### src/rtl/tt_sweep_pkg.sv
// Shared types and sizes for the exhaustive truth-table sweep checker.
package tt_sweep_pkg;

    localparam int VEC_W   = 4;
    localparam int NUM_VEC = 16;
    localparam int ERR_W   = 5;

    typedef enum logic [1:0] {
        S_IDLE,
        S_SETTLE,
        S_CHECK,
        S_DONE
    } state_e;

endpackage

### src/rtl/tt_settle_timer.sv
// Settle-time counter: counts while enabled, tc on the last settle cycle.
module tt_settle_timer
    import tt_sweep_pkg::*;
#(
    parameter int SETTLE = 1
) (
    input  logic iClk,
    input  logic iRst_n,
    input  logic iClr,
    input  logic iEn,
    output logic oTc
);

    logic [VEC_W-1:0] count_q;
    logic [VEC_W-1:0] count_d;

    always_comb begin
        count_d = count_q;
        if (iClr) begin
            count_d = '0;
        end else if (iEn) begin
            count_d = count_q + 1'b1;
        end
    end

    always_ff @(posedge iClk) begin
        if (!iRst_n) begin
            count_q <= '0;
        end else begin
            count_q <= count_d;
        end
    end

    assign oTc = (count_q == VEC_W'(SETTLE - 1));

endmodule

### config.mk
export PLATFORM = ihp-sg13g2
export DESIGN_NAME = tt_settle_timer
export DESIGN_NICKNAME = d
export VERILOG_FILES = /design/src/rtl/tt_sweep_pkg.sv /design/src/rtl/tt_settle_timer.sv
export SDC_FILE = /design/constraint.sdc
export NUM_CORES = 1
export LEC_CHECK = 0
export BUFFER_PORTS_ARGS = -buffer_cell sg13g2_buf_1
export CAP_MARGIN = 15
export CORE_AREA = 22 22 85 88
export CTS_CLUSTER_DIAMETER = 50
export DETAILED_ROUTE_END_ITERATION = 10
export DIE_AREA = 0 0 107 110
export GPL_TIMING_DRIVEN = 0
export PLACE_DENSITY = 0.3
export SYNTH_ARGS = -nofsm -noshare
export SYNTH_HDL_FRONTEND = slang
export SYNTH_SLANG_ARGS = --single-unit
### constraint.sdc
create_clock -name iClk -period 1.7 [get_ports iClk]
set_input_delay 0.255 -clock iClk [delete_from_list [all_inputs] [get_ports iClk]]
set_output_delay 0.255 -clock iClk [all_outputs]
set_load 0.01 [all_outputs]
### Yosys cells after proc, flatten, opt, wreduce, memory -nomap -nowiden

Cells that the tools add are included.

| storage, ports and cells | value |
|---|---|
| flip-flop bits (word level) | 4 |
| input bits | 4 |
| output and inout bits | 1 |
| logic and storage cells | 5 |

| cells by class | value |
|---|---|
| add/subtract/negate cells | 1 |
| bitwise operators | 1 |
| reduce and logical (&&, ||, !) cells | 2 |

Operators with widths:

| operator | count |
|---|---|
| $add 4x1->4 const B | 1 |
| $logic_not 4->1 | 1 |
| $reduce_or 2->1 | 1 |
| $not 1->1 | 1 |

### Longest topological paths before layout

Gate-level depths: netlist (run 1).

| depth | value |
|---|---|
| depth in word-level cells | 2 |
| depth in mapped cells | 3 |
| mapped depth without buffers | 3 |

### Least setup slack after synthesis (run 1)

Ideal clock, no wire load.

| timing | value |
|---|---|
| path kind | register -> output |
| start | register count_q[0] |
| end | output oTc |
| arrival time | 416 ps |
| setup slack | 1029 ps |
| cell stages (with the launch flop) | 2 |
| buffers on the path | 0 |
| cell sequence | dfrbpq_1 nor4_1 |

| between the ends | value |
|---|---|
| word-level cells in the longest chain between the ends | 1 |

RTL lines:

| what | line | text |
|---|---|---|
| from (decl) | tt_settle_timer.sv:14 | `logic [VEC_W-1:0] count_q;` |
| from (signal assigned) | tt_settle_timer.sv:30 | `count_q <= count_d;` |
| $logic_not 4->1 | tt_settle_timer.sv:34 | `assign oTc = (count_q == VEC_W'(SETTLE - 1));` |
| to (decl) | tt_settle_timer.sv:11 | `output logic oTc` |

Every way passes these cells.

### Worst setup path after layout (run 1)

Ends and elaborated chain as after synthesis.

==> results of run 1 <==
-- kinds of logic (layout without fill, tap and decap cells) --
group | after synthesis | count (layout)
AND/OR/NAND/NOR | 9 | 9
XOR/XNOR | 4 | 4
other | 1 | 4
buffers and inverters | 0 | 7
flip-flops | 4 | 4
-- cell type report --
type                    instances  area (sq um)
fillers                       327          3625
repair buffers                  4         29.03
tie cells                       4         29.03
multi-input cells              13         134.3
clock buffers                   3         27.22
flip-flops and latches          4         196.0
-- worst paths after layout --
path	startpoint	to	slack (ps)	depth (start not counted)
hold reg to reg	count_q[3]$_SDFFE_PP0P_	count_q[3]$_SDFFE_PP0P_	330	2
setup reg to reg	count_q[1]$_SDFFE_PP0P_	count_q[3]$_SDFFE_PP0P_	1030	3
hold / removal	count_q[3]$_SDFFE_PP0P_	count_q[3]$_SDFFE_PP0P_	330	2
setup / recovery	count_q[0]$_SDFFE_PP0P_	oTc	820	2
-- power by group --
part           total [mW]  internal, mW  switching, mW
clock              0.0570        0.0344         0.0225
sequential          0.131         0.129        0.00118
combinational     0.00828       0.00367        0.00460
total               0.196         0.167         0.0282
-- per-layer routing --
layer   GRT usage  share of wire  vias up
Metal1          -              -       79
Metal2    0.01797           0.52       54
Metal3    0.01688           0.48        0
Metal4          0              0        0
Metal5          0              0        -
-- layout by cell type (no fill, tap or decap) --
master / netlist / routed
nor2_1: 4 / 4
dfrbpq_1: 4 / 4
tiehi: 1 / 4
buf_1: 0 / 4
xor2_1: 3 / 3
buf_2: 0 / 3
nor4_1: 1 / 1
nand2b_1: 1 / 1
nand2_1: 1 / 1
nand4_1: 1 / 1
xnor2_1: 1 / 1
nand3_1: 1 / 1
-- worst max-delay path, stage by stage, from the launching register on --
cell and delay, ps:
dfrbpq_1 210, nor4_1 160, buf_1 130
==> out/qor.txt, run 1 <==
status - complete, no violations
Die H - 110 um
Post-Syn Instances - 18
Peak VDD IR - 1.289 mV
Startpoint Class - flip-flop
drt drc - 0
Post-synth top cells - dfrbpq_1, nor2_1, xor2_1
Max-Cap Viols - 0
Synth top area share - 0.5806
first-pass GRT wire length - 849 um
Metal3 WL post-DR - 263 um
Area contributors post-synth - dfrbpq_1, xor2_1, nor2_1, xnor2_1, nand4_1
Placer Congestion - 0.4748
initial DRC count - 1
setup TNS - 0 ps
critical path class - flip-flop to output pin
post-synth top area cell - dfrbpq_1
CTS Root Cell - buf_2
Non-Filler Instances - 28
Hold Violations, Final - 0
# setup viols final - 0
CTS Hold Bufs - 0
Slew HR - 0.9498
crit path DAT - 630 ps
dpl ws - 892.3 ps
vias in the first global route - 135
largest registers - count_q (4)
HP Class - flip-flop to flip-flop
Clock Path Buffers - 2
f_max - 1135 MHz
total power - 195.8 uW
H-tree Lvls - 1
worst setup margin - 819.2 ps
ANT nets after route - 0
crit-path max FO - 5
clk_skew - 0.1970 ps
Tot GR Track Use - 0.008716
clock-pin slew on the worst setup and hold paths - 30 ps
WL final - 549 um
area delta synth->final - 23.12%
simple-gate share of the synthesized area - 0.2258
XOR/XNOR Fraction of Synth Area - 0.1720
CTS tree - done
largest net degree at the start of global routing - 6
share of layout cells above drive strength 1 - 0.1071
antenna violations before repair - 0
Seq/Total Area, Yosys - 0.5806
ys flop type - dfrbpq_1
Period Utilization, post-route - 0.5181
synthesized area - 337.5 sq um
worst hold slack - 333.5 ps
post-layout util - 0.1028
I/O Buffers - 4
complex-gate fraction of the synthesized area - 0
Power Dens Cells - 471.3 mW/mm^2
via count - 133
Initial Utilization - 0.08352
max FFs per register - 4
# IOs - 5
# diodes - 0
Die Wd - 107 um
final slew viol count - 0
LEAKAGE - 223.3 nW
Yosys cell types - 10
CP required - 1440 ps
RSZ-0062 raised after global routing - no
Metal2 wire length - 286 um
Mean Syn Cell Area - 18.75 sq um
Inserted Clock Buffers - 3
Largest Register - count_q
Metal4 wire len - 0 um
placed cells - 25
global route overflow - 0
final instance area - 415.5 sq um
WL/cell - 19.61 um
placement-stage cell area - 388.3 sq um
drt first pass iters - 2
Vias/cell - 4.750
num rows - 17
Clock Latency Late Sink - 130 ps
Well Taps - 0
final worst path period need - 880.8 ps
Sink Count - 4
Syn. warnings - 1
die area - 0.01177 sq mm
max-fanout violation count - 0
post-CTS setup buffer count - 0
CORE AREA - 0.004041 sq mm
multiplexer area fraction after synthesis - 0
post-CTS sizing - 0
worst-margin pin slew - 125.9 ps
largest family of logic cells by synthesized area - simple AND/OR/NAND/NOR gates
Worst setup EP type - output pin
#FFs+latches synth - 4
final net count - 34
Note: power is estimated with default switching activity, not from simulation.
==> inputs of run 2 (changes only) <==
==> constraint.sdc (replaced) <==
create_clock -name iClk -period 0.8 [get_ports iClk]
set_input_delay 0.12 -clock iClk [delete_from_list [all_inputs] [get_ports iClk]]
set_output_delay 0.12 -clock iClk [all_outputs]
set_load 0.01 [all_outputs]
==> run 2 against run 1 <==
Effect of this change:
- via count decreased by 3.0%
- count of clock-buffer cells in the layout unchanged
- worst hold slack got worse by 130 ps
- sequential share of layout area decreased by 1.4 points
- clock power increased by 110%
- sequential power increased by 110%
- setup slack got worse by 750 ps
- utilization increased by 0.31 points
- clock skew about the same
- critical endpoint unchanged
==> out/qor.txt, run 2 (synthesis gave the netlist of run 1 again) <==
LEAKAGE - 222.8 nW
highest-count cells in the layout ignoring fill and taps - nor2_1, buf_2, dfrbpq_1, tiehi
I/O Buffers - 4
CP required - 680 ps
flop2flop setup slack - 120 ps
drt drc - 0
RSZ-0062 raised after global routing - no
WL/cell - 20.46 um
initial DRC count - 3
CTS Hold Bufs - 0
# setup viols final - 0
via count - 129
worst-margin pin slew - 125.9 ps
post-CTS setup buffer count - 0
CORE AREA - 0.004041 sq mm
crit path DAT - 610 ps
final net count - 34
f_max - 1364 MHz
clock-pin slew on the worst setup and hold paths - 30 ps
status - complete, no violations
# IOs - 5
ANT nets after route - 0
antenna violations before repair - 0
Slew HR - 0.9498
# diodes - 0
max FFs per register - 4
drt first pass iters - 2
setup TNS - 0 ps
final slew viol count - 0
R2R Path Start - count_q[1]$_SDFFE_PP0P_
WL final - 573 um
clk_skew - 0.4253 ps
Clock Path Buffers - 2
die area - 0.01177 sq mm
Logic pwr share - 0.046
Peak VDD IR - 1.670 mV
Vias/cell - 4.607
area delta synth->final - 26.88%
Worst setup EP type - output pin
slowest cell on the critical path - dfrbpq_1
share of layout cells above drive strength 1 - 0.1786
Top delay family on crit path - flip-flops
Die H - 110 um
vias in the first global route - 135
Power Dens Cells - 976.6 mW/mm^2
stages on the worst setup path - 2
final worst path period need - 733.1 ps
Well Taps - 0
Initial Utilization - 0.08352
Clock Latency Late Sink - 130 ps
worst path bufs/invs - 1
net switching power - 60.92 uW
num rows - 17
r2r worst-path depth - 3
CTS Root Cell - buf_2
Reg power frac - 0.664
H-tree Lvls - 1
largest registers - count_q (4)
Placer Congestion - 0.4748
Startpoint Class - flip-flop
Hold Violations, Final - 0
crit-path cells - nor4_2, buf_2
largest net degree at the start of global routing - 6
clock network fraction of total power - 0.290
global route overflow - 0
hold_sp - iRst_n
post-CTS sizing - 0
Period Utilization, post-route - 0.9164
worst hold slack - 203.0 ps
Max-Cap Viols - 0
first-pass GRT wire length - 849 um
Die Wd - 107 um
hold endpoint - count_q[1]$_SDFFE_PP0P_
max-fanout violation count - 0
Largest Register - count_q
Hold Path Stages - 3
Inserted Clock Buffers - 3
CTS tree - done
reg2reg end - count_q[3]$_SDFFE_PP0P_
critical path class - flip-flop to output pin
Sink Count - 4
Switching Fraction - 0.1457
HP Class - input pin to flip-flop
Largest stage delay, worst path - 210 ps
crit-path max FO - 5
Tot GR Track Use - 0.008716
Pint - 357.0 uW
## run 2: cell count changes in the layout (fill, tap and decap cells not counted)
cell    before  now
nor4_1       1    0
buf_2        3    4
nor4_2       0    1
buf_1        4    3
## run 2: power by group through the flow
stage	combinational, mW	sequential, mW	clock (mW)
2_1_floorplan	0.0101	0.279	0
3_3_place_gp	0.0182	0.280	0
3_5_place_dp	0.0181	0.280	0
4_1_cts	0.0182	0.277	0.127
5_1_grt	0.0217	0.278	0.138
6_report	0.0191	0.278	0.121
## run 2: layer usage
metal	routed length, um	track usage	share of wire
Metal5	0	0	0
Metal2	310	0.01797	0.54
Metal4	0	0	0
Metal3	262	0.01688	0.46
## run 2: worst max-delay path by stage
stage	startpoint	endpoint	slack, ps
final	count_q[0]$_SDFFE_PP0P_	oTc	70
after global placement	iEn	count_q[3]$_SDFFE_PP0P_	140
after detailed placement	iEn	count_q[3]$_SDFFE_PP0P_	130
after CTS	count_q[0]$_SDFFE_PP0P_	oTc	30
after floorplan	count_q[0]$_SDFFE_PP0P_	count_q[3]$_SDFFE_PP0P_	190
after global routing	count_q[0]$_SDFFE_PP0P_	oTc	30
## run 2: worst reg2reg max path, stage by stage, from the launching register on
cell      delay (ps)
dfrbpq_1         230
nand4_1          150
xor2_1           120
nor2_1            60
## run 2: stage by stage
stage	area (sq um)	std cells	setup slack, ps	total power [mW]	utilization
floorplan	359.3	21	185.5	0.2894	-
global placement	388.3	25	139.6	0.2980	0.09609
detailed placement	388.3	25	127.3	0.2980	0.09609
CTS	415.5	28	25.36	0.4228	0.1028
global route	428.2	28	27.13	0.4373	0.1060
finish	428.2	28	66.92	0.4182	0.1060
## run 2: cell type report
| class | instances | area [sq um] |
|---|---|---|
| multi-input cells | 13 | 145.2 |
| tie cells | 4 | 29.03 |
| clock buffers | 3 | 27.22 |
| flip-flops and latches | 4 | 196.0 |
| repair buffers | 4 | 30.84 |
| fillers | 326 | 3612 |
==> inputs of run 3 (changes only) <==
--- a/config.mk
+++ b/config.mk
@@ -11,7 +11,7 @@
 export CTS_CLUSTER_DIAMETER = 50
 export DETAILED_ROUTE_END_ITERATION = 10
 export DIE_AREA = 0 0 107 110
-export GPL_TIMING_DRIVEN = 0
+export GPL_TIMING_DRIVEN = 1
 export PLACE_DENSITY = 0.3
 export SYNTH_ARGS = -nofsm -noshare
 export SYNTH_HDL_FRONTEND = slang
==> constraint.sdc (replaced) <==
create_clock -name iClk -period 0.9 [get_ports iClk]
set_input_delay 0.135 -clock iClk [delete_from_list [all_inputs] [get_ports iClk]]
set_output_delay 0.135 -clock iClk [all_outputs]
set_load 0.01 [all_outputs]
==> run 3 against run 2 <==
Effect of this change:
- sequential share of layout area increased by 1.4 points
- wire length rose by 0.17%
- design area shrank 3.0%
- total power is 11% lower
- setup slack better by 63 ps
- largest cell class unchanged
- count of clock-buffer cells in the layout stayed put
- non-clock buffer count unchanged
- first-iteration DRC count is 33% higher
- die area unchanged
- utilization fell by 0.31 points
==> out/qor.txt, run 3 (synthesis gave the netlist of run 1 again) <==
HP Class - input pin to flip-flop
area delta synth->final - 23.12%
RSZ-0062 raised after global routing - no
Inserted Clock Buffers - 3
Clock Latency Late Sink - 130 ps
largest registers - count_q (4)
critical path class - flip-flop to output pin
f_max - 1299 MHz
post-CTS setup buffer count - 0
first-pass GRT wire length - 871 um
clock-pin slew on the worst setup and hold paths - 30 ps
Die H - 110 um
Max-Cap Viols - 0
LEAKAGE - 223.7 nW
Hold Violations, Final - 0
Peak VDD IR - 2.479 mV
largest net degree at the start of global routing - 6
DP HPWL - 456.4 um
Largest Register - count_q
ANT nets after route - 0
Tot GR Track Use - 0.008806
hold_sp - iRst_n
post-CTS sizing - 0
final net count - 34
Well Taps - 0
clk_skew - 0.7557 ps
R2R Path Start - count_q[1]$_SDFFE_PP0P_
flop2flop setup slack - 230 ps
reg2reg end - count_q[3]$_SDFFE_PP0P_
CTS Root Cell - buf_2
share of layout cells above drive strength 1 - 0.1071
global route overflow - 0
Placer Congestion - 0.4744
num rows - 17
placement-stage cell area - 388.3 sq um
die area - 0.01177 sq mm
H-tree Lvls - 1
highest-count cells in the layout ignoring fill and taps - nor2_1, dfrbpq_1, tiehi, buf_1
total power - 370.2 uW
post-layout util - 0.1028
CORE AREA - 0.004041 sq mm
WL/cell - 20.50 um
worst setup margin - 130.1 ps
Initial Utilization - 0.08352
dpl ws - 222.4 ps
final slew viol count - 0
Metal2 wire length - 304 um
status - complete, no violations
Metal3 WL post-DR - 269 um
Vias/cell - 4.786
vias in the first global route - 151
WL final - 574 um
Metal4 wire len - 0 um
r2r worst-path depth - 3
Clock Path Buffers - 2
worst-margin pin slew - 131.5 ps
max-fanout violation count - 0
CTS Hold Bufs - 0
# IOs - 5
Period Utilization, post-route - 0.8554
I/O Buffers - 4
crit path DAT - 630 ps
drt first pass iters - 4
max FFs per register - 4
drt drc - 0
CTS tree - done
Power Dens Cells - 891.0 mW/mm^2
Die Wd - 107 um
antenna violations before repair - 0
setup TNS - 0 ps
Startpoint Class - flip-flop
CP required - 760 ps
via count - 134
Slew HR - 0.9475
hold endpoint - count_q[1]$_SDFFE_PP0P_
Worst setup EP type - output pin
final worst path period need - 769.9 ps
# setup viols final - 0
Hold Path Stages - 3
initial DRC count - 4
final instance area - 415.5 sq um
crit-path max FO - 5
# diodes - 0
Sink Count - 4
[run 3: worst max-delay path: stages, from the launching register on]
cell	delay (ps)
dfrbpq_1	210
nor4_1	160
buf_1	130
[run 3: area by class of cell]
type | count | area, sq um
fillers | 323 | 3625
clock buffers | 3 | 27.22
repair buffers | 4 | 29.03
multi-input cells | 13 | 134.3
tie cells | 4 | 29.03
flip-flops and latches | 4 | 196.0
[run 3: worst max path at each step]
stage	start	to	slack (ps)	depth (start not counted)
floorplan	count_q[0]$_SDFFE_PP0P_	count_q[3]$_SDFFE_PP0P_	290	3
global route	count_q[0]$_SDFFE_PP0P_	oTc	80	2
global placement	iEn	count_q[3]$_SDFFE_PP0P_	220	4
CTS	count_q[0]$_SDFFE_PP0P_	oTc	110	2
finish	count_q[0]$_SDFFE_PP0P_	oTc	130	2
detailed placement	iEn	count_q[3]$_SDFFE_PP0P_	220	4
[run 3: report_power, final]
group	switching, mW	internal [mW]
Clock	0.0427	0.0649
Sequential	0.00225	0.244
Combinational	0.00890	0.00694
Total	0.0538	0.316
[run 3: per-layer routing]
layer | part of all wire | vias up | GRT usage
Metal5 | 0 | - | 0
Metal4 | 0 | 0 | 0
Metal3 | 0.47 | 0 | 0.01783
Metal2 | 0.53 | 56 | 0.01716
Metal1 | - | 78 | -
[run 3: stage by stage]
step,cells,hold WS [ps]
after floorplan,21,256.8
after CTS,28,218.9
final,28,216.4
after global routing,28,232.8
after global placement,25,332.8
after detailed placement,25,329.2
